===== src/rtl/rotation_sequencer.sv =====
// Frame-loop sequencer for the WS2812B strip: alternates pattern generation and
// serial transmission, and advances a rotation offset every FRAMES_PER_STEP frames.
module rotation_sequencer #(
  parameter int NUM_LEDS        = 16,
  parameter int OFFSET_W        = 4,
  parameter int FRAMES_PER_STEP = 4,
  parameter int FRAME_W         = 8
) (
  input  logic                clk,
  input  logic                reset,
  input  logic                enable,
  input  logic                mode,
  input  logic                dir,
  input  logic                genDone,
  input  logic                sendDone,
  output logic                genStart,
  output logic                sendStart,
  output logic [OFFSET_W-1:0] offset,
  output logic                wrapPulse,
  output logic                busy
);

  typedef enum logic [2:0] {
    S_IDLE,
    S_GEN,
    S_WAIT_GEN,
    S_SEND,
    S_WAIT_SEND
  } state_t;

  localparam logic [OFFSET_W-1:0] OFFSET_MAX = OFFSET_W'(NUM_LEDS - 1);
  localparam logic [FRAME_W-1:0]  FRAME_LAST = FRAME_W'(FRAMES_PER_STEP - 1);

  state_t                state;
  state_t                state_next;
  logic [FRAME_W-1:0]    frame_cnt;
  logic                  bounce_down;
  logic                  frame_done;
  logic [OFFSET_W-1:0]   offset_next;
  logic                  wrap_next;
  logic                  down_next;
  logic                  step_down;

  always_ff @(posedge clk or posedge reset) begin
    if (reset) begin
      state       <= S_IDLE;
      offset      <= '0;
      frame_cnt   <= '0;
      bounce_down <= 1'b0;
      wrapPulse   <= 1'b0;
    end else begin
      state     <= state_next;
      wrapPulse <= 1'b0;
      if (frame_done) begin
        if (frame_cnt == FRAME_LAST) begin
          frame_cnt   <= '0;
          offset      <= offset_next;
          wrapPulse   <= wrap_next;
          bounce_down <= down_next;
        end else begin
          frame_cnt <= frame_cnt + 1'b1;
        end
      end
    end
  end

  always_comb begin
    state_next = state;
    genStart   = 1'b0;
    sendStart  = 1'b0;
    frame_done = 1'b0;
    case (state)
      S_IDLE:      if (enable) state_next = S_GEN;
      S_GEN: begin
        genStart   = 1'b1;
        state_next = S_WAIT_GEN;
      end
      S_WAIT_GEN:  if (genDone) state_next = S_SEND;
      S_SEND: begin
        sendStart  = 1'b1;
        state_next = S_WAIT_SEND;
      end
      S_WAIT_SEND: begin
        if (sendDone) begin
          frame_done = 1'b1;
          state_next = enable ? S_GEN : S_IDLE;
        end
      end
      default:     state_next = S_IDLE;
    endcase
  end

  assign busy = (state != S_IDLE);

  // Candidate offset for the next advance; only committed on the last frame of a step.
  always_comb begin
    offset_next = offset;
    wrap_next   = 1'b0;
    down_next   = bounce_down;
    step_down   = 1'b0;
    if (!mode) begin
      if (!dir) begin
        if (offset == OFFSET_MAX) begin
          offset_next = '0;
          wrap_next   = 1'b1;
        end else begin
          offset_next = offset + 1'b1;
        end
      end else begin
        if (offset == '0) begin
          offset_next = OFFSET_MAX;
          wrap_next   = 1'b1;
        end else begin
          offset_next = offset - 1'b1;
        end
      end
    end else begin
      // An end reached while in wrap mode turns the bounce around before stepping.
      step_down = bounce_down;
      if (!bounce_down && offset == OFFSET_MAX) begin
        step_down = 1'b1;
      end else if (bounce_down && offset == '0) begin
        step_down = 1'b0;
      end
      offset_next = step_down ? offset - 1'b1 : offset + 1'b1;
      down_next   = step_down;
      if (!step_down && offset_next == OFFSET_MAX) begin
        down_next = 1'b1;
        wrap_next = 1'b1;
      end else if (step_down && offset_next == '0) begin
        down_next = 1'b0;
        wrap_next = 1'b1;
      end
    end
  end

endmodule


===== config.mk =====
export PLATFORM = asap7
export DESIGN_NAME = rotation_sequencer
export DESIGN_NICKNAME = d
export VERILOG_FILES = /design/src/rtl/rotation_sequencer.sv
export SDC_FILE = /design/constraint.sdc
export NUM_CORES = 1
export LEC_CHECK = 0
export ABC_AREA = 1
export BUFFER_PORTS_ARGS = -buffer_cell BUFx4_ASAP7_75t_R
export CAP_MARGIN = 20
export CORE_MARGIN = 0.75
export CORE_UTILIZATION = 47
export CORNER = TC
export DETAILED_ROUTE_END_ITERATION = 7
export PLACE_DENSITY = 0.78
export SLEW_MARGIN = 25
export SYNTH_ARGS = -nofsm -noshare
export SYNTH_HDL_FRONTEND = slang
export SYNTH_SLANG_ARGS = --single-unit

===== constraint.sdc =====
# times in ps, capacitances in fF
create_clock -name clk -period 470 [get_ports clk]
set_clock_uncertainty 5 [all_clocks]
set_input_delay 94 -clock clk [delete_from_list [all_inputs] [get_ports clk]]
set_output_delay 94 -clock clk [all_outputs]
set_load 1 [all_outputs]

; Word-level counts from Yosys, hierarchy flattened
; Index checks and enable logic that the tools add are counted.
[totals]
reg_bits = 17
out_inout_bits = 8
inputBits = 7
[classes]
n_mux = 28
reduce_logical = 13
n_eq_ne = 10
n_addsub = 3
[op_table]
columns = operator, n
row1 = 4-bit 2-to-1 mux, 5
row2 = 1-bit 2-to-1 mux, 18
row3 = 3-bit one-hot mux with 5 select lines, 1
row4 = 3-bit 2-to-1 mux, 3
row5 = 8-bit by 1-bit adder with 8-bit output (second input constant), 1
row6 = 4-bit == test (second input constant), 2
row7 = 8-bit by 2-bit == test with 1-bit output (second input constant), 1
row8 = 4-bit logical NOT, 2
row9 = 8-bit 2-to-1 mux, 1
row10 = 3-bit by 2-bit == test with 1-bit output (second input constant), 2
row11 = 2-bit inequality test (second input constant), 3
row12 = 3-bit AND reduction, 2
row13 = 4-bit by 1-bit adder with 4-bit output (second input constant), 1
row14 = 1-bit logical AND, 4
row15 = 4-bit by 1-bit subtractor with 4-bit output (second input constant), 1
row16 = 3-bit by 1-bit == test with 1-bit output (second input constant), 1
row17 = 3-bit == test (second input constant), 1
row18 = 3-bit logical NOT, 1
row19 = 3-bit nonzero test, 1
row20 = 1-bit logical NOT, 2
row21 = 2-bit AND reduction, 1

; Depth between registers and ports, before layout
; Gate-level depths: netlist of run 1.
[depth]
ltp_word = 13
mapped_depth = 8

; Worst setup path before layout of run 1
; Ideal clock, no wire load.
[synth_timing]
path_kind = register -> register
start = register state[1]
end = register frame_cnt[6]
path_slack_ps = 216.4
t_required_ps = 436.7
path_stages_with_launch = 7
n_path_buf = 0
period_less_slack_ps = 253.6
setup_time_ps = 28.3
arrival_time_ps = 220.3
cell_sequence = DFFASRHQNx1 NAND2x2 NOR2x1 NAND2x1 OR3x1 NOR2x1 XNOR2x1
[synth_between]
elab_chain_len = 2
[synth_rtl]
columns = element, line
row1 = "start, declared", 34  ; state_t state;
row2 = "start signal, assigned", 52  ; state <= state_next;
row3 = 3-bit == test, 72  ; case (state)
row4 = 1-bit 2-to-1 mux, 72
row5 = "end signal, assigned", 61  ; frame_cnt <= frame_cnt + 1'b1;
row6 = "end, declared", 36  ; logic [FRAME_W-1:0] frame_cnt;
; Every way passes these cells.
; A chain may end at the register's enable or synchronous reset.

; Final worst setup path of run 1
[layout_timing]
start = register state[1]
end = output sendStart
[layout_between]
elab_chain_len = 2
[layout_rtl]
columns = element, line
row1 = 3-bit by 2-bit == test with 1-bit output, 72
row2 = 1-bit 2-to-1 mux, 72
row3 = "end, declared", 17  ; output logic sendStart,
; Every way passes these cells.

==> metrics.txt, run 1 <==
multi-input logic area=between 10 and 15 sq um; worst path arrival time=between 200 and 250 ps; first-pass GRT wire length=529 um; max frequency=between 3000 and 4000 MHz; later-pin clock latency in the skew report=44 ps; RSZ-0062 raised after global routing=false; grt total ovfl=0; slowest stage delay, CP=just under 90 ps; slowest cell on the critical path=DFFASRHQNx1; CTS tree=built; Avg WL per Cell=1.326 um; Num CTS Buffers=3; GRT Util Overall=6.809%; max_slew headroom=approximately 55%; DP Wirelength=250.3 um; vias in the first global route=~1.2k; DRC=0; Final Non-Filler Cells=221; Avg Cell Area, Syn=about 0.13 sq um; Post-DRT Antenna Nets=0; DR iter-0 viols=26; async set or reset register ratio after synthesis=100.0%; core region area=39.23 sq um; top-area cell type share of the netlist area=between 30% and 40%; Seq/Total Area, Yosys=~34%; WL final=293 um; Mapped Area=18.90 sq um; worst path cell trace=INVx1, AND3x1, BUFx4; Ys Warns=1; Pins Over Slew Limit=0; Cell variety after synth=26; Top Family by Delay on Critical Path=flip-flops; Final WS setup=147.5 ps; H-tree levels=1; clock power share=~12%; CP Max Fanout=5; peak supply drop=0.002037 V; diodes inserted=0; dpl ws=178.9 ps; post-synth top area cell=DFFASRHQNx1; dpl cells=217; Placer Congestion=0.5072; Synth-to-Final Area Change=19.13%; Synth area leaders=DFFASRHQNx1 (34%), NAND2x1 (12%), OAI21x1 (8.6%); CTS Hold Bufs=0; Max clock buf depth=2; Final Hold Viols=0; post-DR vias/cell=5.624; Power Dens Cells=7905 nW/um^2; Die Area=61.47 sq um; Seq pwr share=~44%; crit start category=register; LEAKAGE=16.59 nW; Main synth FF type=DFFASRHQNx1; Setup crit end kind=primary output; largest net degree at the start of global routing=18; initial core utilization=48.16%; Final period util=68.61%; Final nets=183; fillers=222; Fin Hold WS=59.75 ps; Port Buf Inserts=14; switch share=41.12%; CTS sink count=17; number of max-cap violations=0; Switching Power=about 73 uW; fraction of layout cells with a size suffix above 1=24.57%; cells after synthesis=~140; clock transition at the registers of the reported paths=29 ps; status=finished clean; routed via count=1243; Die Y=7.840 um; drt pass-1 iters=2; Setup TNS=0 ps; IO Count=15; Worst-Margin Slew=144.4 ps; Die Wd=7.840 um; register area=6.444 sq um; Yosys reg bits=17; internal power contribution=approximately 100 uW; Required @ worst endpoint=around 370 ps; Crit path buffers/inverters=2; Hold Path Class=register to register; root buf cell=BUFx2; Tmin final=322.5 ps; postcts setup bufs=0; Combinational Power Share=43.7%; row count=23; final setup vio count=0; Post-CTS Resized=0; WS Path Type=register to primary output; fin util=approximately 57%
==> cells in the final DEF, fill, tap and decap left out, drive strengths merged <==
cell type / instances
AND2: 5
NAND2: 28
NOR3: 3
OR3: 2
DFFASRHQN: 17
TIEHI: 17
AO21: 4
AND5: 1
NOR2: 18
AO32: 1
XOR2: 7
OA21: 1
XNOR2: 2
INV: 22
AOI21: 6
OAI21: 14
NAND3: 4
OR4: 1
BUF: 18
AND3: 4
==> metal layers <==
layer	wire length [um]	global-route usage (%)	vias to the layer above
M1	-	-	492
M2	112	15.04	691
M3	157	14.73	52
M4	17	1.542	8
M5	6	1.625	0
M6	0	0	0
M7	0	0	-
==> power by group through the flow <==
stage / registers [mW] / logic [mW] / clock network, mW
global route: 0.0805 / 0.0822 / 0.0233
global placement: 0.0798 / 0.0768 / 0
floorplan: 0.0778 / 0.0645 / 0
detailed placement: 0.0802 / 0.0777 / 0
CTS: 0.0789 / 0.0781 / 0.0221
finish: 0.0787 / 0.0777 / 0.0216
==> cell type report <==
cell class | count | area share (%)
Multi-Input combinational cell | 101 | 49.94
Sequential cell | 17 | 28.63
Timing Repair Buffer | 14 | 6.347
Tap cell | 46 | 5.959
Inverter | 22 | 4.534
Tie cell | 17 | 3.303
Clock buffer | 4 | 1.295
==> cell usage after synthesis (2+ instances only) <==
cell / n
NOR2x1: 16
NOR3x1: 2
AOI21x1: 6
INVx1: 18
OAI21x1: 14
XOR2x2: 7
AND2x2: 5
INVx2: 4
NAND3x1: 3
OR3x1: 2
DFFASRHQNx1: 17
NOR2x2: 2
NAND2x2: 3
AND3x1: 4
AO21x1: 4
NAND2x1: 25
==> state kept, by name, indices dropped and copies added (netlist names) <==
register,count
frame_cnt,8
offset,4
state,3
bounce_down,1
wrapPulse,1
==> per-stage QoR <==
step / power [mW] / instance area, sq um
2_1_floorplan: 0.1424 / 19.60
3_3_place_gp: 0.1565 / 22.22
3_5_place_dp: 0.1579 / 22.22
4_1_cts: 0.1791 / 22.51
5_1_grt: 0.1860 / 22.51
6_report: 0.1779 / 22.51
==> logic make-up (layout without fill, tap and decap cells) <==
kind of cell,count (synthesis),after routing,synth area share [%]
XOR/XNOR,9,9,7.716
buffers and inverters,23,40,6.173
flip-flops,17,17,34.10
AO/OA/AOI/OAI,26,26,15.35
other,1,17,0.2315
AND/OR/NAND/NOR,66,66,36.42
==> worst register-to-register path, stage by stage, from the launching register on <==
cell	delay, ps
DFFASRHQNx1	86
NAND2x2	27
NOR2x1	27
NAND2x1	24
OR3x1	43
NOR2x1	19
XNOR2x1	24
==> path summary, 6_finish.rpt <==
kind / cells after the start / start / slack [ps] / endpoint
worst max-delay path: 3 / state[1] / 148 / sendStart
worst min-delay path: 1 / frame_cnt[6] / 60 / frame_cnt[6]
worst max register to register: 6 / state[1] / 197 / frame_cnt[6]
worst min register to register: 1 / frame_cnt[6] / 60 / frame_cnt[6]
max in group asynchronous: 2 / reset / 351 / bounce_down
min in group asynchronous: 2 / reset / 83 / state[1]
No activity file was read; power rests on OpenSTA's default activity.
==> inputs of run 2 (changes only) <==
ABC_AREA = 0   (was 1)
clock period = 320 ps   (was 470 ps; I/O delays follow)
==> run 2 against run 1 <==
Net effect:
- die area down 14%
- critical endpoint is now frame_cnt[7]
- hold slack got worse by 11 ps
- register-to-register slack lost 180 ps
- design area down 14%
- non-clock buffer count grew 6
- largest cell class unchanged
- total power rose by 14%
- routed wire length is 15% lower
- via count is 11% lower
- flip-flop and latch count did not move
- synthesized cell count is 23% lower
- count of clock-buffer cells in the layout is the same
==> metrics.txt, run 2 <==
status=finished clean; LEAKAGE=13.78 nW (-17%); RSZ-0062 raised after global routing=false; Placed Instance Area=19.10 sq um (-14%); Mapped Area=15.59 sq um (-18%); fraction of layout cells with a size suffix above 1=36.81% (+12 points); Required @ worst endpoint=342 ps (-29 ps); multi-input logic area=8.034 sq um (-29%); Seq/Total Area, Yosys=41.35% (+7.2 points); Switching Power=69.23 uW (-5.4%); Tmin final=298.8 ps; biggest regs=frame_cnt (8), offset (4), state (3); WS Path Type=register to register; Reg2Reg Depth=5 (-1); most flop-heavy register=frame_cnt; async set or reset register ratio after synthesis=100.0% (unchanged); GRT Util Overall=6.671% (-0.14 points); root buf cell=BUFx2; Hold Crit Depth=3 (+2); switch share=34.05% (-7.1 points); later-pin clock latency in the skew report=45 ps (about the same); max FFs per register=8 (unchanged); largest net degree at the start of global routing=18 (unchanged); core region area=32.46 sq um (-17%); DRC=0 (unchanged); Final Hold Viols=0 (unchanged); Yosys reg bits=17 (unchanged); IO Count=15 (unchanged); Final nets=152 (-17%); Main synth FF type=DFFASRHQNx1; CP Max Fanout=5 (unchanged); Combinational Power Share=39.4% (-4.3 points); Post-DRT Antenna Nets=0 (unchanged); Num CTS Buffers=3 (unchanged); FF-to-FF Start=state[0]; fillers=173 (-22%); drt pass-1 iters=3 (+1); fin util=59.75% (+2.4 points); top-area cell type share of the netlist area=41.35% (+7.2 points); routed via count=1108 (-11%); internal power contribution=134.1 uW (+28%); H-tree levels=1 (unchanged); peak supply drop=0.005093 V (+150%); Final period util=a little over 90%; slowest cell on the critical path=DFFASRHQNx1; top cells by count, synth=DFFASRHQNx1 (17), INVx1 (16), AO21x1 (7), OA21x2 (7); max frequency=3346 MHz; worst path arrival time=321 ps (+98 ps); number of max-cap violations=0 (unchanged); diodes inserted=0 (unchanged); vias in the first global route=1038 (-16%); Worst R2R End=frame_cnt[7]; Placer Congestion=0.4944 (-2.5%); first-pass GRT wire length=438 um (-17%); max_slew headroom=54.50% (-0.37 points); CTS Hold Bufs=0 (unchanged); grt total ovfl=0 (unchanged); initial core utilization=48.02% (-0.14 points); Die Y=7.258 um (-7.4%); Power Dens Cells=10490 nW/um^2 (+33%); Avg Cell Area, Syn=0.1430 sq um (+7.5%); post-synth top area cell=DFFASRHQNx1; Seq pwr share=44.7% (+0.5 points); R2R setup slack=21 ps (-176 ps); Die Wd=7.258 um (-7.4%); Hold Path Origin=sendDone; Avg WL per Cell=1.339 um (+0.97%); register area=6.444 sq um (unchanged); Post-CTS Resized=0 (unchanged); CTS tree=built; Setup TNS=0 ps (unchanged); Synth-to-Final Area Change=24.42%; WHS Endpoint=state[2]; Hold Path Class=input port to register; Max clock buf depth=2 (unchanged); M2 WL=101 um (-9.8%); post-route cell area=19.39 sq um (-14%); CTS sink count=17 (unchanged); Setup crit end kind=register; most frequent cell after synthesis=DFFASRHQNx1; WL final=249 um (-15%); Ys Warns=1 (unchanged); postcts setup bufs=0 (unchanged); DR WL M4=11 um (-35%); DR iter-0 viols=8 (-69%); slowest stage delay, CP=83 ps (-4 ps); worst path cell trace=NAND2x2, OR5x1, OR4x1, OR3x1, XOR2x2; post-DR vias/cell=5.957 (+5.9%); crit start category=register; Synth area leaders=DFFASRHQNx1 (41%), XOR2x2 (6.2%), OA21x2 (4.6%); Cell variety after synth=27 (+3.8%); cells after synthesis=109 (-23%); Die Area=52.68 sq um (-14%); Worst-Margin Slew=145.6 ps (+1.198 ps); final setup vio count=0 (unchanged); DP Wirelength=195.1 um (-22%); routed wl M3=131 um (-17%); clock transition at the registers of the reported paths=31 ps (+2 ps); Pins Over Slew Limit=0 (unchanged); row count=21 (-8.7%); Port Buf Inserts=14 (unchanged); clock power share=15.9% (+3.8 points); commonest cells after routing, fill and taps aside=DFFASRHQNx1 (17), TIEHIx1 (17), INVx1 (16)
-- run 2: cell types whose count changed after synthesis, sizes merged, moves of 3 or more --
cell   delta
NOR2     -13
NAND2    -27
OR5       +4
INV       -6
AO21      +3
OA211     +3
BUF       +4
NAND3     -3
AND4      +4
AOI21     -4
OAI21    -12
OA21      +6
-- run 2: power by group through the flow --
| stage | Combinational (mW) | Sequential (mW) | Clock (mW) |
|---|---|---|---|
| after global routing | 0.0844 | 0.0926 | 0.0353 |
| final | 0.0802 | 0.0909 | 0.0323 |
| after floorplan | 0.0582 | 0.0912 | 0 |
| after detailed placement | 0.0800 | 0.0931 | 0 |
| after CTS | 0.0804 | 0.0912 | 0.0323 |
| after global placement | 0.0790 | 0.0924 | 0 |
-- run 2: worst max-delay path by stage --
stage                  start  depth (start not counted)      endpoint  slack, ps
CTS                 state[0]                          5  frame_cnt[7]         22
global placement    sendDone                          6  frame_cnt[7]         28
detailed placement  sendDone                          6  frame_cnt[7]         25
global route        state[0]                          5  frame_cnt[7]         14
floorplan           state[1]                          5  frame_cnt[7]         17
finish              state[0]                          5  frame_cnt[7]         21
-- run 2: kinds of logic after synthesis --
| logic type | Yosys count | synth area share [%] |
|---|---|---|
| compound gates | 25 | 18.71 |
| xor+xnor | 10 | 10.29 |
| buf+inv | 21 | 6.829 |
| flops | 17 | 41.35 |
| other cells | 1 | 0.2806 |
| simple gates | 35 | 22.54 |
-- run 2: through the flow --
| step | std cells | power [mW] | setup slack [ps] | hold slack, ps |
|---|---|---|---|---|
| global route | 186 | 0.2123 | 14.15 | 46.63 |
| CTS | 186 | 0.2039 | 21.62 | 48.36 |
| finish | 186 | 0.2034 | 21.16 | 48.31 |
| global placement | 182 | 0.1715 | 27.65 | 65.48 |
| floorplan | 125 | 0.1494 | 17.41 | 61.67 |
| detailed placement | 182 | 0.1730 | 24.92 | 66.78 |
-- run 2: routing by layer --
layer / global-route usage, % / part of all wire, %
M7: 0 / 0
M6: 0 / 0
M5: 1.821 / 2.0
M4: 1.555 / 4.4
M3: 14.39 / 53
M2: 14.72 / 41
-- run 2: critical path: cells and delay by family, from the launching register on --
family / cells / cell delay (ps)
and+or+nand+nor: 4 / 157
DFF: 1 / 83
xor gates and xnor gates: 1 / 35
-- run 2: final cells by class --
cell class	count	area share (%)
tap	42	6.316
tie	17	3.835
multi-input combinational	70	41.43
inverter	16	3.609
timing repair buffer	20	10.08
clock buffer	4	1.504
sequential	17	33.23
==> inputs of run 3 (changes only) <==
CORE_MARGIN = 2   (was 0.75)
CTS_BUF_LIST = BUFx8_ASAP7_75t_R   (was unset)
==> run 3 against run 2 <==
Net effect:
- critical path depth unchanged
- sequential power increased by 1%
- combinational power grew 1%
- first-iteration DRC count grew to 3.1 times the previous value
- register-to-register slack better by 2 ps
- via count is 3.5% higher
- sequential share of layout area decreased by 0.40 points
- non-clock buffer count did not move
- routed wire length increased by 14%
- design area increased by 1.2%
- total power rose by 12%
- count of clock-buffer cells in the layout shrank 1
- critical endpoint unchanged
- largest cell class unchanged
==> metrics.txt, run 3 (synthesis results as in run 2) <==
status=finished clean; Setup TNS=0 ps (unchanged); worst path cell trace=NAND2x2, OR5x1, OR4x1, OR3x1, XOR2x2; register area=6.444 sq um (unchanged); switch share=31.89% (-2.2 points); CP Max Fanout=5 (unchanged); internal power contribution=154.6 uW (+15%); Setup crit end kind=register; routed via count=1147 (+3.5%); RSZ-0062 raised after global routing=false; initial core utilization=50.90% (+2.9 points); dpl cells=180 (-1.1%); Hold Path Class=input port to async pin; Final WS setup=23.65 ps (+2.484 ps); Post-CTS Resized=0 (unchanged); postcts setup bufs=0 (unchanged); diodes inserted=0 (unchanged); biggest regs=frame_cnt (8), offset (4), state (3); GRT Util Overall=3.740% (-2.9 points); vias in the first global route=1066 (+2.7%); Post-DRT Antenna Nets=0 (unchanged); Power Dens Cells=11570 nW/um^2 (+10%); post-DR vias/cell=6.234 (+4.6%); Die Wd=9.758 um (+34%); fraction of layout cells with a size suffix above 1=36.81% (unchanged); WL final=285 um (+14%); Worst-Margin Slew=146.7 ps (+1.141 ps); later-pin clock latency in the skew report=44 ps (about the same); WS Path Type=register to register; Final Non-Filler Cells=184 (-1.1%); Required @ worst endpoint=344 ps (about the same); Avg WL per Cell=1.549 um (+16%); Final period util=92.61% (-0.78 points); Die Area=95.22 sq um (+81%); most flop-heavy register=frame_cnt; commonest cells after routing, fill and taps aside=DFFASRHQNx1 (17), TIEHIx1 (17), INVx1 (16); Crit path buffers/inverters=0 (unchanged); DR iter-0 viols=25 (+17); max FFs per register=8 (unchanged); CTS sink count=17 (unchanged); max_slew headroom=54.15% (-0.36 points); grt total ovfl=0 (unchanged); slowest cell on the critical path=DFFASRHQNx1; Combinational Power Share=35.8% (-3.6 points); H-tree levels=1 (unchanged); fin util=64.10% (+4.3 points); fillers=151 (-13%); Placed Instance Area=19.04 sq um (-0.31%); Top Family by Delay on Critical Path=simple AND/OR/NAND/NOR gates; Placer Congestion=0.5342 (+8.1%); DP Wirelength=229.3 um (+18%); Num CTS Buffers=3 (unchanged); Synth-to-Final Area Change=25.91%; Tmin final=296.4 ps (-2.484 ps); Switching Power=72.41 uW (+4.6%); peak supply drop=0.004173 V (-18%); CTS Hold Bufs=0 (unchanged); number of max-cap violations=0 (unchanged); crit start category=register; Max clock buf depth=2 (unchanged); Seq pwr share=40.4% (-4.3 points); Pins Over Slew Limit=0 (unchanged); core region area=30.62 sq um (-5.7%); DRC=0 (unchanged); Port Buf Inserts=14 (unchanged); worst path arrival time=320 ps (about the same); LEAKAGE=14.27 nW (+3.6%); row count=20 (-4.8%); first-pass GRT wire length=482 um (+10%); post-route cell area=19.62 sq um (+1.2%); Final nets=152 (unchanged); dpl ws=21.71 ps (-3.207 ps); Final Hold Viols=0 (unchanged); clock power share=23.8% (+7.9 points); Die Y=9.758 um (+34%); max frequency=3374 MHz (+0.84%); IO Count=15 (unchanged); total power=227.0 uW (+12%); final setup vio count=0 (unchanged); multi-input logic area=8.034 sq um (unchanged); clock transition at the registers of the reported paths=15 ps (-17 ps); root buf cell=BUFx8; CTS tree=built; slowest stage delay, CP=79 ps (-4 ps); largest net degree at the start of global routing=18 (unchanged); Fin Hold WS=55.56 ps (+7.259 ps); drt pass-1 iters=2 (-1)
[run 3: power groups by stage]
stage          Combinational, mW  Clock (mW)  Sequential (mW)
2_1_floorplan             0.0582           0           0.0912
3_3_place_gp              0.0798           0           0.0922
3_5_place_dp              0.0808           0           0.0931
4_1_cts                   0.0813      0.0543           0.0918
5_1_grt                   0.0845      0.0571           0.0930
6_report                  0.0812      0.0540           0.0918
[run 3: worst paths after layout]
kind | endpoint | slack (ps) | cells after the start | startpoint
min in group clk | state[2] | 56 | 3 | sendDone
hold reg to reg | bounce_down | 71 | 1 | bounce_down
hold / removal | state[0] | 56 | 2 | reset
setup reg to reg | frame_cnt[7] | 24 | 5 | state[0]
max in group asynchronous | offset[2] | 228 | 2 | reset
setup / recovery | frame_cnt[7] | 24 | 5 | state[0]
[run 3: area by class of cell]
cell class | count | share of cell area, %
multi-input combinational | 70 | 40.94
sequential | 17 | 32.84
timing repair buffer | 20 | 9.955
tap | 40 | 5.944
tie | 17 | 3.789
inverter | 16 | 3.566
clock buffer | 3 | 2.675
clock inverter | 1 | 0.2972
[run 3: worst register-to-register path: cells and delay by family, from the launching register on]
kind             cells  stage delay [ps]
flip-flops           1               79
XOR/XNOR             1               36
AND/OR/NAND/NOR      4              160
[run 3: per-layer routing]
layer	routed length [um]	GRT usage (%)
M7	0	0
M6	0	0
M5	8	1.306
M4	28	1.540
M3	149	7.644
M2	98	7.613
